File: config.mk
export PLATFORM = ihp-sg13g2
export DESIGN_NAME = lcd_draw_scheduler
export DESIGN_NICKNAME = d
export VERILOG_FILES = /design/src/rtl/lcd_pkg.sv /design/src/rtl/rr_arbiter.sv /design/src/rtl/lcd_draw_scheduler.sv
export SDC_FILE = /design/constraint.sdc
export NUM_CORES = 1
export LEC_CHECK = 0
export BUFFER_PORTS_ARGS = -buffer_cell sg13g2_buf_2
export CORE_UTILIZATION = 55
export DETAILED_ROUTE_END_ITERATION = 8
export PLACE_DENSITY = 0.93
export SYNTH_ARGS = -nofsm -noshare
export SYNTH_HDL_FRONTEND = slang
export SYNTH_HIERARCHICAL = 1
export SYNTH_SLANG_ARGS = --single-unit
File: constraint.sdc
create_clock -name clk -period 2.1 [get_ports clk]
set_clock_uncertainty 0.15 [all_clocks]
set_input_delay 0.105 -clock clk [delete_from_list [all_inputs] [get_ports clk]]
set_output_delay 0.105 -clock clk [all_outputs]
set_load 0.01 [all_outputs]
File: src/rtl/lcd_pkg.sv
// PCD8544 command constants, field widths and the draw scheduler state encoding.
package lcd_pkg;

    localparam logic [7:0]  CMD_SET_Y = 8'h40;
    localparam logic [7:0]  CMD_SET_X = 8'h80;
    localparam int unsigned LCD_COLS  = 84;
    localparam int unsigned LCD_BANKS = 6;
    localparam int unsigned COL_W     = 7;
    localparam int unsigned BANK_W    = 3;
    localparam int unsigned LEN_W     = 7;

    typedef enum logic [2:0] {
        IDLE,
        CMD_Y,
        CMD_X,
        FETCH,
        LOAD,
        DATA,
        DONE
    } sched_state_t;

    // Clamp request fields to the panel geometry.
    function automatic logic [COL_W-1:0] sat_col(input logic [COL_W-1:0] c);
        return (c > COL_W'(LCD_COLS - 1)) ? COL_W'(LCD_COLS - 1) : c;
    endfunction

    function automatic logic [BANK_W-1:0] sat_bank(input logic [BANK_W-1:0] b);
        return (b > BANK_W'(LCD_BANKS - 1)) ? BANK_W'(LCD_BANKS - 1) : b;
    endfunction

    function automatic logic [LEN_W-1:0] sat_len(input logic [LEN_W-1:0] l);
        return (l > LEN_W'(LCD_COLS)) ? LEN_W'(LCD_COLS) : l;
    endfunction

endpackage

File: src/rtl/rr_arbiter.sv
// Round-robin arbiter: combinational one-hot winner, pointer moves past the winner on advance.
module rr_arbiter #(
    parameter int unsigned N_REQ = 3
) (
    input  logic             clk,
    input  logic             reset,
    input  logic [N_REQ-1:0] req,
    input  logic             advance,
    output logic [N_REQ-1:0] winner_c
);

    localparam int unsigned PTR_W = (N_REQ > 1) ? $clog2(N_REQ) : 1;

    logic [PTR_W-1:0] ptr;
    logic [PTR_W-1:0] win_idx;
    logic             found;

    // First set bit at or after the pointer, then wrap to the lowest set bit.
    always_comb begin
        winner_c = '0;
        win_idx  = '0;
        found    = 1'b0;
        for (int i = 0; i < int'(N_REQ); i++) begin
            if (!found && req[i] && (i >= int'(ptr))) begin
                found   = 1'b1;
                win_idx = PTR_W'(i);
            end
        end
        for (int i = 0; i < int'(N_REQ); i++) begin
            if (!found && req[i]) begin
                found   = 1'b1;
                win_idx = PTR_W'(i);
            end
        end
        if (found) begin
            winner_c[win_idx] = 1'b1;
        end
    end

    always_ff @(posedge clk) begin
        if (!reset) begin
            ptr <= '0;
        end else if (advance && found) begin
            ptr <= (win_idx == PTR_W'(N_REQ - 1)) ? '0 : win_idx + PTR_W'(1);
        end
    end

endmodule

File: src/rtl/lcd_draw_scheduler.sv
// Shares one PCD8544 SPI master among draw clients: set-Y, set-X, then len bytes from sprite ROM.
module lcd_draw_scheduler
    import lcd_pkg::*;
#(
    parameter int unsigned N_REQ  = 3,
    parameter int unsigned ADDR_W = 9
) (
    input  logic                    clk,
    input  logic                    reset,
    input  logic [N_REQ-1:0]        req,
    input  logic [7*N_REQ-1:0]      req_col,
    input  logic [3*N_REQ-1:0]      req_bank,
    input  logic [7*N_REQ-1:0]      req_len,
    input  logic [ADDR_W*N_REQ-1:0] req_addr,
    output logic [N_REQ-1:0]        grant,
    output logic [N_REQ-1:0]        done,
    output logic                    busy,
    output logic [ADDR_W-1:0]       rom_addr,
    input  logic [7:0]              rom_data,
    output logic                    spi_start,
    output logic                    spi_dc,
    output logic [7:0]              spi_data,
    input  logic                    spi_avail
);

    sched_state_t      state;
    logic [N_REQ-1:0]  winner_c;
    logic [N_REQ-1:0]  lat_win;
    logic [COL_W-1:0]  sel_col;
    logic [COL_W-1:0]  lat_col;
    logic [BANK_W-1:0] sel_bank;
    logic [LEN_W-1:0]  sel_len;
    logic [LEN_W-1:0]  lat_len;
    logic [LEN_W-1:0]  idx;
    logic [ADDR_W-1:0] sel_addr;
    logic [ADDR_W-1:0] lat_addr;
    logic              advance_c;

    assign advance_c = (state == IDLE);

    rr_arbiter #(.N_REQ(N_REQ)) u_arb (
        .clk      (clk),
        .reset    (reset),
        .req      (req),
        .advance  (advance_c),
        .winner_c (winner_c)
    );

    // Route the winning client's request fields.
    always_comb begin
        sel_col  = '0;
        sel_bank = '0;
        sel_len  = '0;
        sel_addr = '0;
        for (int i = 0; i < int'(N_REQ); i++) begin
            if (winner_c[i]) begin
                sel_col  = req_col[i*COL_W +: COL_W];
                sel_bank = req_bank[i*BANK_W +: BANK_W];
                sel_len  = req_len[i*LEN_W +: LEN_W];
                sel_addr = req_addr[i*ADDR_W +: ADDR_W];
            end
        end
    end

    always_ff @(posedge clk) begin
        if (!reset) begin
            state     <= IDLE;
            grant     <= '0;
            done      <= '0;
            busy      <= 1'b0;
            spi_start <= 1'b0;
            spi_dc    <= 1'b0;
            spi_data  <= 8'h00;
            rom_addr  <= '0;
            lat_win   <= '0;
            lat_col   <= '0;
            lat_len   <= '0;
            lat_addr  <= '0;
            idx       <= '0;
        end else begin
            grant <= '0;
            done  <= '0;
            case (state)
                IDLE: begin
                    if (|req) begin
                        lat_win   <= winner_c;
                        lat_col   <= sat_col(sel_col);
                        lat_len   <= sat_len(sel_len);
                        lat_addr  <= sel_addr;
                        idx       <= '0;
                        grant     <= winner_c;
                        busy      <= 1'b1;
                        spi_start <= 1'b1;
                        spi_dc    <= 1'b0;
                        spi_data  <= CMD_SET_Y | 8'(sat_bank(sel_bank));
                        state     <= CMD_Y;
                    end
                end
                CMD_Y: begin
                    if (spi_avail) begin
                        spi_data <= CMD_SET_X | 8'(lat_col);
                        state    <= CMD_X;
                    end
                end
                CMD_X: begin
                    if (spi_avail) begin
                        spi_start <= 1'b0;
                        if (lat_len == '0) begin
                            done  <= lat_win;
                            state <= DONE;
                        end else begin
                            rom_addr <= lat_addr;
                            state    <= FETCH;
                        end
                    end
                end
                FETCH: state <= LOAD;
                LOAD: begin
                    spi_data  <= rom_data;
                    spi_dc    <= 1'b1;
                    spi_start <= 1'b1;
                    state     <= DATA;
                end
                DATA: begin
                    if (spi_avail) begin
                        spi_start <= 1'b0;
                        idx       <= idx + LEN_W'(1);
                        if ((idx + LEN_W'(1)) == lat_len) begin
                            done  <= lat_win;
                            state <= DONE;
                        end else begin
                            rom_addr <= lat_addr + ADDR_W'(idx + LEN_W'(1));
                            state    <= FETCH;
                        end
                    end
                end
                DONE: begin
                    busy   <= 1'b0;
                    spi_dc <= 1'b0;
                    state  <= IDLE;
                end
                default: state <= IDLE;
            endcase
        end
    end

endmodule

==> impl_results.md, run 1 <==
* Hold path cells at 5
* Setup violators final at 0
* Reg2reg setup slack at 40 ps
* GRT Residual Overflow at 0
* DP HPWL at 15400 um
* Area contributors post-synth: dfrbpq_1 40%, a21oi_1 7.7%, nor2_1 5.7%
* Worst-Margin Slew at 390 ps
* WHS Endpoint: lat_len[6]
* Status: complete, but fails checks
* Metal3 wire len at 9510 um
* Maxcap violations at 0
* Yosys warning total at 4
* Total chip power at 3.54 mW
* Vias in the first global route at 5161
* Insertion delay to the later sink of the worst-skew pair at 340 ps
* Detail Route Antenna Nets at 0
* Vias at 5395
* Initial antenna violation count at 0
* DRT iter0 DRCs at 690
* Number of synthesized register bits at 64
* Core area at 13900 um^2
* Global Route Usage Sum at 13.3%
* Cell variety after synth at 35
* Worst Hold Class: in -> reg
* CTS sink cnt at 64
* Initial core utilization at 56.5%
* Clk buf depth at 2
* Syn avg cell area at 14.1 um^2
* TNS Setup at 0 ps
* Root Buffer: buf_4
* RR Endpoint: lat_col[5]
* Post-synth top area share at 39.8%
* Vias per inst at 6.54
* Die X at 155 um
* Unrepaired setup endpoints after global routing: true
* P&R area growth vs syn at 36.3%
* Die footprint at 23900 um^2
* Die height at 155 um
* Max VDD drop at 0.00463 V
* H-tree Lvls at 4
* Max-fanout violation count at 1
* Pin count of the biggest net entering global routing at 17
* Share of cells above drive strength 1 at 18.1%
* Max Slew Vio Count at 0
* PwrDens at 330 nW/um^2
* Final period util at 98.0%
* First-pass GRT wire length at 36000 um
* Post-Route Utilization at 77.1%
* Critical path class: reg -> reg
* Post-synth top flop: dfrbpq_1
* CTS Buf Count at 17
* Hold Startpoint: req_len[6]
* # rows at 31
* Drt wl/cell at 28.6 um
* Final min period at 2060 ps
* WL Metal4 at 2990 um
* Final GP Congestion at 0.638
* Antenna fix cells at 0
* Net count, final at 919
* Failing checks: max-fanout violations
* CP Max Fanout at 6
* Crit path launch type: flip-flop
* Final hold vios at 0
* CP required at 2160 ps
* Leading area contributor after synthesis: dfrbpq_1
* Worst EP arrival at 2120 ps
* R2R Path Start: u_arb/ptr[0]
* Critical Path End Type: flip-flop
* LEAKAGE at 294 nW
* Total Wirelength at 23600 um
* Mapped cell area at 7890 um^2
* Worst-path clk slew at 30 ps
* Pre-antenna DRT Iters at 7
* WL Metal2 at 11100 um
* DRC viols at 0
* Maximum clock rate at 486 MHz
* CTS tree: done
* PortBufs at 117
* Post-synthesis sequential area ratio at 39.8%
* Tap cells at 0
* R2R depth at 12
* Post-synthesis cell count at 560
* Rel. slew slack at 84.4%
* Io pins at 118
[worst max-delay path, stage by stage (launching register included)]
cell and delay (ps):
dfrbpq_1 230, nor2b_1 60, o21ai_1 130, and3_1 220, nor2b_2 80, buf_1 80, buf_1 70, a22oi_1 100
nor2_1 70, a21oi_1 170, nand3b_1 110, dlygate4sd3_1 400, a21oi_1 70
[cell usage in the layout, fill, tap and decap left out, types with 3 or more instances in the layout]
cell type      instances
and3_1                 5
and4_1                 5
nand2b_1              11
tiehi                 64
nand3b_1               6
nor3_1                34
or3_1                  3
or2_1                 12
nand2_1               45
mux2_1                 5
xnor2_1               12
xor2_1                 6
buf_1                 49
o21ai_1               41
nor2_1                61
inv_1                 15
dlygate4sd3_1         61
a21oi_1               67
and2_1                14
nand4_1               10
a22oi_1               28
buf_2                124
buf_8                 16
nor2b_1               17
a221oi_1              18
a21o_1                13
nand3_1                8
dfrbpq_1              64
[what timing repair did]
item	CTS	global route
setup buffers	0	4
gates resized for setup	0	8
hold buffers	61	0
endpoints found under the hold margin	40	0
endpoints found under the setup margin	0	17
[worst max path at each step]
stage	start	endpoint	depth (start not counted)	slack (ps)
final	u_arb/ptr[0]	lat_col[5]	12	40
after global routing	u_arb/ptr[0]	lat_col[5]	12	-30
after CTS	u_arb/ptr[0]	lat_col[5]	11	30
after floorplan	u_arb/ptr[0]	spi_data[0]	12	430
after detailed placement	u_arb/ptr[0]	spi_data[0]	11	180
after global placement	u_arb/ptr[0]	lat_len[3]	11	280
[cell families after synthesis]
logic type	share of synthesized area, %
AOI/OAI and AO/OA	21.9
xor gates and xnor gates	3.31
buffers and inverters	7.09
DFF	39.8
muxes	1.15
other	0.184
and+or+nand+nor	26.6
[power breakdown]
group | total, mW | internal (mW) | switching [mW]
combinational | 0.774 | 0.354 | 0.420
clock | 0.917 | 0.573 | 0.343
sequential | 1.85 | 1.79 | 0.0659
total | 3.54 | 2.71 | 0.829
[per-stage QoR]
step | area, um^2 | worst slack, ps | hold WS [ps] | std cells
CTS | 10700 | 34.3 | 13.4 | 821
global placement | 9310 | 277 | 127 | 743
finish | 10700 | 41.7 | 38.6 | 825
global route | 10700 | -27.5 | 28.7 | 825
floorplan | 8340 | 428 | 61.4 | 622
detailed placement | 9310 | 184 | 138 | 743
[cells in the mapped netlist, types with 6 or more instances]
cell type	count
a21oi_1	67
buf_1	36
inv_1	15
or2_1	12
o21ai_1	41
xor2_1	6
dfrbpq_1	64
and2_1	14
nand3b_1	6
nor2b_1	18
nand4_1	10
buf_8	6
nand3_1	8
a22oi_1	28
nor3_1	34
a221oi_1	18
a21o_1	13
xnor2_1	12
nand2b_1	11
nand2_1	45
nor2_1	62
[sequential cells by signal, summed over array words and instances, names as in the netlist, 7 cells and up]
register  count
rom_addr      9
lat_col       7
spi_data      8
lat_len       7
idx           7
lat_addr      9
[per-layer routing]
metal | vias up | GRT usage [%] | share of wire, %
Metal1 | 2490 | - | -
Metal3 | 447 | 18.7 | 40
Metal5 | - | 0 | 0.19
Metal4 | 11 | 3.11 | 13
Metal2 | 2447 | 33.7 | 47
[cell type report]
class | instances | area [um^2]
inverter | 15 | 81.6
sequential | 64 | 3140
fill | 522 | 3200
tie | 64 | 464
multi-input combinational | 430 | 4180
timing repair buffer | 235 | 2490
clock buffer | 17 | 392
(Power assumes the default switching activity.)
==> inputs of run 2 (changes only) <==
--- a/config.mk
+++ b/config.mk
@@ -5,8 +5,9 @@
 export SDC_FILE = /design/constraint.sdc
 export NUM_CORES = 1
 export LEC_CHECK = 0
+export ABC_AREA = 1
 export BUFFER_PORTS_ARGS = -buffer_cell sg13g2_buf_2
-export CORE_UTILIZATION = 55
+export CORE_UTILIZATION = 54
 export DETAILED_ROUTE_END_ITERATION = 8
 export PLACE_DENSITY = 0.93
 export SYNTH_ARGS = -nofsm -noshare
==> run 2 against run 1 <==
Effect of this change: the run ends with max-fanout violations, negative setup slack unresolved; critical path depth grew 8; combinational power grew to 2.9 times the previous value; maximum frequency shrank 6.1%; critical endpoint is now lat_col[2]; hold slack lost 12 ps; synthesized cell count shrank 8.0%; via count rose by 5.7%.
==> impl_results.md, run 2 <==
* Commonest non-fill, non-tap cell in the layout: buf_2
* GRT Residual Overflow at 0 (unchanged)
* DP HPWL at 13800 um (-10%)
* Area contributors post-synth: dfrbpq_1 44%, nand2_1 9.9%, a21oi_1 7.7%
* Largest registers: lat_addr (9), rom_addr (9), spi_data (8)
* Mapped cell area at 7090 um^2 (-10%)
* # rows at 29 (-6.5%)
* H-tree Lvls at 4 (unchanged)
* Cell variety after synth at 27 (-23%)
* Core area at 12500 um^2 (-10%)
* Detail Route Antenna Nets at 0 (unchanged)
* Final hold vios at 0 (unchanged)
* Post-Route Utilization at 82.9% (+5.9 points)
* Vias at 5703 (+5.7%)
* Final WS setup at -92.0 ps (-134 ps)
* PortBufs at 117 (unchanged)
* Fin Hold WS at 26.2 ps (-12.4 ps)
* Crit path launch type: flip-flop
* Syn avg cell area at 13.8 um^2 (-2.2%)
* Pre-antenna DRT Iters at 4 (-3)
* Initial core utilization at 56.6% (+0.092 points)
* Worst-path clk slew at 30 ps (about the same)
* Failing checks: max-fanout violations, negative setup slack
* Worst-Margin Slew at 428 ps (+37.2 ps)
* Vias in the first global route at 4931 (-4.5%)
* Antenna fix cells at 0 (unchanged)
* Max Slew Vio Count at 0 (unchanged)
* PwrDens at 541 nW/um^2 (+64%)
* Post-synth top area share at 44.2% (+4.5 points)
* TNS Setup at -559 ps (-559 ps)
* LEAKAGE at 241 nW (-18%)
* Max VDD drop at 0.00737 V (+59%)
* Most instantiated library cell after synthesis: nand2_1
* Final GP Congestion at 0.545 (-15%)
* Io pins at 118 (unchanged)
* Unrepaired setup endpoints after global routing: true
* Share of cells above drive strength 1 at 20.4% (+2.3 points)
* Status: complete, but fails checks
* Post-synth top flop: dfrbpq_1
* Yosys warning total at 4 (unchanged)
* Post-Place Cells at 703 (-5.4%)
* P&R area growth vs syn at 46.5%
* Commonest non-fill, non-tap cells in the layout: 121 x buf_2, 94 x nand2_1, 69 x dlygate4sd3_1, 64 x tiehi, 60 x dfrbpq_1
* Leading area contributor after synthesis: dfrbpq_1
* Clk buf depth at 2 (unchanged)
* Die footprint at 22400 um^2 (-6.5%)
* Maxcap violations at 0 (unchanged)
* Total Wirelength at 27500 um (+16%)
* Cell internal pwr at 3.57 mW (+32%)
* CP required at 2150 ps (about the same)
* CP Max Fanout at 8 (+2)
* Max-fanout violation count at 1 (unchanged)
* Top cells by instance count after synthesis: 97 x nand2_1, 64 x dfrbpq_1, 60 x a21oi_1
* Worst slack at placement at 120 ps (-63.4 ps)
* Initial antenna violation count at 0 (unchanged)
* Layout Cell Area excl Fill at 10400 um^2 (-3.4%)
* Vias per inst at 7.04 (+7.7%)
* Net count, final at 904 (-1.6%)
* Net Switching at 2.05 mW (+150%)
* Switch share at 36.4% (+13 points)
* CTS sink cnt at 64 (unchanged)
* DRC viols at 0 (unchanged)
* Pin count of the biggest net entering global routing at 17 (unchanged)
* Final min period at 2190 ps (+134 ps)
* Die height at 150 um (-3.3%)
* Total chip power at 5.62 mW (+59%)
* Placed instance area at 8610 um^2 (-7.6%)
* Critical path class: reg -> reg
* Insertion delay to the later sink of the worst-skew pair at 350 ps (about the same)
* Sequential Power Share at 42.6% (-9.7 points)
* Post-synthesis sequential area ratio at 44.2% (+4.5 points)
* Worst Hold Class: in -> reg
* DRT iter0 DRCs at 812 (+18%)
* First-pass GRT wire length at 35700 um (-0.80%)
* Non-Filler Instances at 810 (-1.8%)
* CTS tree: done
* Tap cells at 0 (unchanged)
* Root Buffer: buf_4
* Post-synthesis cell count at 515 (-8.0%)
* Worst EP arrival at 2250 ps (+130 ps)
* Die X at 150 um (-3.3%)
* CTS Buf Count at 17 (unchanged)
* Fillers at 379 (-27%)
* Clock power frac at 17.2% (-8.7 points)
* Global Route Usage Sum at 14.6% (+1.2 points)
* Critical Path End Type: flip-flop
* Drt wl/cell at 33.9 um (+19%)
* Setup violators final at 9 (+9)
* Maximum clock rate at 456 MHz (-6.1%)
* Number of synthesized register bits at 64 (unchanged)
* Combinational power share at 40.2% (+18 points)
* Rel. slew slack at 82.9% (-1.5 points)
* Final period util at 104% (+6.4 points)
[run 2: cell count changes after synthesis, moves of 7 or more]
| cell | delta |
|---|---|
| nor2_1 | -21 |
| nand3_1 | +7 |
| inv_1 | +41 |
| nor2b_1 | -11 |
| a21oi_1 | -7 |
| nand2_1 | +52 |
| buf_1 | -13 |
| nand4_1 | -9 |
| nor3_1 | -27 |
| or2_1 | -12 |
| and2_1 | -14 |
[run 2: path summary, 6_finish.rpt]
path	from	end	slack, ps	cells after the start
min reg2reg	spi_data[7]	spi_data[7]	140	2
max	u_arb/ptr[0]	lat_col[2]	-90	20
max reg2reg	u_arb/ptr[0]	lat_col[2]	-90	20
min	req_bank[5]	spi_data[1]	30	6
[run 2: worst max-delay path, cell delays in order, from the launching register on]
cell      delay [ps]
dfrbpq_2         210
inv_2             40
nand2_1           70
nand2_1           70
nand2_1           80
nand2_1           70
nand2_2           60
nand2_2           60
nand2_2           70
nor2b_2           70
inv_2             50
nor2_2            80
buf_2            110
buf_4            120
a22oi_1           80
o21ai_1          190
o21ai_1          140
a21oi_2          120
inv_1             70
nand2_1           40
a21oi_1           90
[run 2: kinds of logic after synthesis]
group           after synthesis  share of synthesized area, %
buf+inv                      89                          8.55
flops                        64                          44.2
other cells                   2                         0.205
xor+xnor                     22                          4.50
simple gates                182                          20.0
compound gates              156                          22.5
[run 2: final cells by class]
class	instances	area, um^2	area share (%)
repair buffers	247	2690	25.9
multi-input cells	360	3370	32.4
flip-flops and latches	64	3140	30.3
clock buffers	17	392	3.77
inverters	58	328	3.16
tie cells	64	464	4.47
[run 2: timing repair]
item                                   CTS  global route
hold buffers                            71             6
setup buffers                            0            17
endpoints found under the hold margin   46             4
resized for setup                        0            28
setup endpoints to repair                0            30
[run 2: routing by layer]
layer / routed length (um) / part of all wire [%] / vias to the layer above / GRT usage [%]
Metal1: - / - / 2306 / -
Metal2: 11700 / 43 / 2583 / 38.4
Metal3: 9480 / 35 / 776 / 18.6
Metal4: 6110 / 22 / 38 / 4.17
Metal5: 158 / 0.58 / - / 0
[run 2: power groups by stage]
stage,registers (mW),clock network (mW),logic [mW]
after detailed placement,2.35,0,1.62
final,2.39,0.968,2.26
after global placement,2.34,0,1.53
after floorplan,2.32,0,1.15
after global routing,2.40,1.02,2.38
after CTS,2.34,0.916,1.83
==> inputs of run 3 (changes only) <==
--- a/config.mk
+++ b/config.mk
@@ -10,6 +10,7 @@
 export CORE_UTILIZATION = 54
 export DETAILED_ROUTE_END_ITERATION = 8
 export PLACE_DENSITY = 0.93
+export RECOVER_POWER = 25
 export SYNTH_ARGS = -nofsm -noshare
 export SYNTH_HDL_FRONTEND = slang
 export SYNTH_HIERARCHICAL = 1
==> run 3 against run 2 <==
Effect of this change: the run still ends with max-fanout violations, negative setup slack unresolved; sequential share of layout area increased by 0.11 points; highest routed layer unchanged; setup slack improved by 2.8 ps; critical path type unchanged; routed wire length down 0.29%; cell count did not move.
==> impl_results.md, run 3 (synthesized netlist as in run 2, its figures left out) <==
* Commonest non-fill, non-tap cell in the layout: buf_2
* Fin Hold WS at 27.7 ps (+1.54 ps)
* CTS sink cnt at 64 (unchanged)
* Commonest non-fill, non-tap cells in the layout: 100 x buf_2, 94 x nand2_1, 72 x buf_1, 69 x dlygate4sd3_1, 64 x tiehi
* Initial core utilization at 56.6% (unchanged)
* Initial antenna violation count at 0 (unchanged)
* Io pins at 118 (unchanged)
* CP required at 2150 ps (about the same)
* Final min period at 2190 ps (-2.78 ps)
* Global Route Usage Sum at 14.6% (unchanged)
* WL Metal2 at 11400 um (-3.2%)
* Core area at 12500 um^2 (unchanged)
* PortBufs at 117 (unchanged)
* Seq. cell area at 3140 um^2 (unchanged)
* Worst Hold Class: in -> reg
* Share of cells above drive strength 1 at 17.8% (-2.6 points)
* Multi-input gate area at 3370 um^2 (unchanged)
* R2R Path Start: u_arb/ptr[0]
* Final hold vios at 0 (unchanged)
* # rows at 29 (unchanged)
* Vias at 5689 (-0.25%)
* Critical Path Source: u_arb/ptr[0]
* Delay-heaviest family, CP: simple AND/OR/NAND/NOR gates
* Failing checks: max-fanout violations, negative setup slack
* Biggest cell delay along the critical path at 210 ps (about the same)
* Unrepaired setup endpoints after global routing: true
* Critical path class: reg -> reg
* H-tree Lvls at 4 (unchanged)
* Root Buffer: buf_4
* Clk buf depth at 2 (unchanged)
* Placed instance area at 8610 um^2 (unchanged)
* Setup violators final at 9 (unchanged)
* Slowest CP cell: dfrbpq_2
* Max VDD drop at 0.00733 V (-0.46%)
* Critical Path End Type: flip-flop
* Status: complete, but fails checks
* TNS Setup at -520 ps (+39.4 ps)
* R2R depth at 20 (unchanged)
* Fillers at 387 (+2.1%)
* Vias per inst at 7.02 (-0.25%)
* Metal3 wire len at 9450 um (-0.34%)
* CP Max Fanout at 8 (unchanged)
* Die height at 150 um (unchanged)
* Maximum clock rate at 457 MHz (+0.13%)
* PwrDens at 541 nW/um^2 (about the same)
* Detail Route Antenna Nets at 0 (unchanged)
* GRT Residual Overflow at 0 (unchanged)
* P&R area growth vs syn at 45.9%
* CTS tree: done
* Final GP Congestion at 0.545 (unchanged)
* Layout Cell Area excl Fill at 10300 um^2 (-0.37%)
* Worst-Margin Slew at 428 ps (+0.598 ps)
* Cell Chain, Critical Path: inv_2, nand2_1, nand2_1, nand2_1, nand2_1, nand2_2, nand2_2, nand2_2, nor2b_2, inv_2, nor2_2, buf_2, buf_4, a22oi_1, o21ai_1, o21ai_1, a21oi_2, inv_1, nand2_1, a21oi_1
* Worst path bufs/invs at 5 (unchanged)
* LEAKAGE at 240 nW (-0.42%)
* Crit path launch type: flip-flop
* Most frequent cell on the critical path: nand2_1
* RR Endpoint: lat_col[2]
* Worst-path clk slew at 30 ps (about the same)
* DP HPWL at 13800 um (unchanged)
* Max Slew Vio Count at 0 (unchanged)
* Worst EP arrival at 2240 ps (about the same)
* Pre-antenna DRT Iters at 5 (+1)
* Drt wl/cell at 33.8 um (-0.29%)
* Post-Place Cells at 703 (unchanged)
* Final period util at 104% (-0.13 points)
* Max-fanout violation count at 1 (unchanged)
* Net count, final at 904 (unchanged)
* CTS Buf Count at 17 (unchanged)
* Worst Setup EP: lat_col[2]
* Vias in the first global route at 4931 (unchanged)
* Die X at 150 um (unchanged)
* Reg2reg setup slack at -90 ps (about the same)
* Rel. slew slack at 82.9% (about the same)
* Total Wirelength at 27400 um (-0.29%)
* First-pass GRT wire length at 35700 um (unchanged)
* Largest registers: lat_addr (9), rom_addr (9), spi_data (8)
* Insertion delay to the later sink of the worst-skew pair at 350 ps (about the same)
* DRT iter0 DRCs at 787 (-3.1%)
* DRC viols at 0 (unchanged)
* Non-Filler Instances at 810 (unchanged)
* Cell count along the critical path at 20 (unchanged)
* Pin count of the biggest net entering global routing at 17 (unchanged)
* Antenna fix cells at 0 (unchanged)
* Maxcap violations at 0 (unchanged)
* WL Metal4 at 6430 um (+5.2%)
* Final WS setup at -89.2 ps (+2.78 ps)
* Die footprint at 22400 um^2 (unchanged)
* Tap cells at 0 (unchanged)
run 3: stage by stage:
stage	setup WS [ps]	util, %	total power [mW]
2_1_floorplan	304	-	3.47
3_3_place_gp	286	68.7	3.87
3_5_place_dp	120	68.7	3.98
4_1_cts	27.4	81.1	5.08
5_1_grt	-170	82.6	5.78
6_report	-89.2	82.6	5.59
run 3: area by class of cell:
type | instances | share of cell area, %
Multi-Input combinational cell | 360 | 32.5
Sequential cell | 64 | 30.4
Inverter | 58 | 3.17
Timing Repair Buffer | 247 | 25.6
Clock buffer | 17 | 3.79
Tie cell | 64 | 4.49
run 3: what timing repair did:
action	4_1_cts	5_1_grt
hold buffers	71	6
setup buffers	0	17
endpoints found under the hold margin	46	4
endpoints found under the setup margin	0	30
gates resized for setup	0	28
run 3: routing by layer:
metal / GRT usage, % / vias up / share of wire [%]
Metal5: 0 / - / 0.60
Metal4: 4.17 / 41 / 23
Metal2: 38.4 / 2542 / 41
Metal1: - / 2303 / -
Metal3: 18.6 / 803 / 34
run 3: report_power, final:
group	total, mW	internal [mW]	switching [mW]
registers	2.39	2.17	0.223
clock network	0.969	0.575	0.394
logic	2.23	0.813	1.42
total	5.59	3.56	2.04
run 3: worst min-delay path by stage:
stage	slack, ps	start	cells past startpoint	endpoint
after floorplan	40	reset	2	u_arb/ptr[1]
after global placement	130	lat_win[2]	2	done[2]
after detailed placement	130	lat_win[2]	2	done[2]
after CTS	3	req_bank[5]	6	spi_data[1]
after global routing	20	req_bank[5]	6	spi_data[1]
final	30	req_bank[5]	6	spi_data[1]
run 3: worst register-to-register path: cells and delay by family (launching register included):
kind / cells / stage delay, ps
flip-flops: 1 / 210
AND/OR/NAND/NOR: 10 / 650
AO/OA/AOI/OAI: 5 / 620
buffers and inverters: 5 / 410
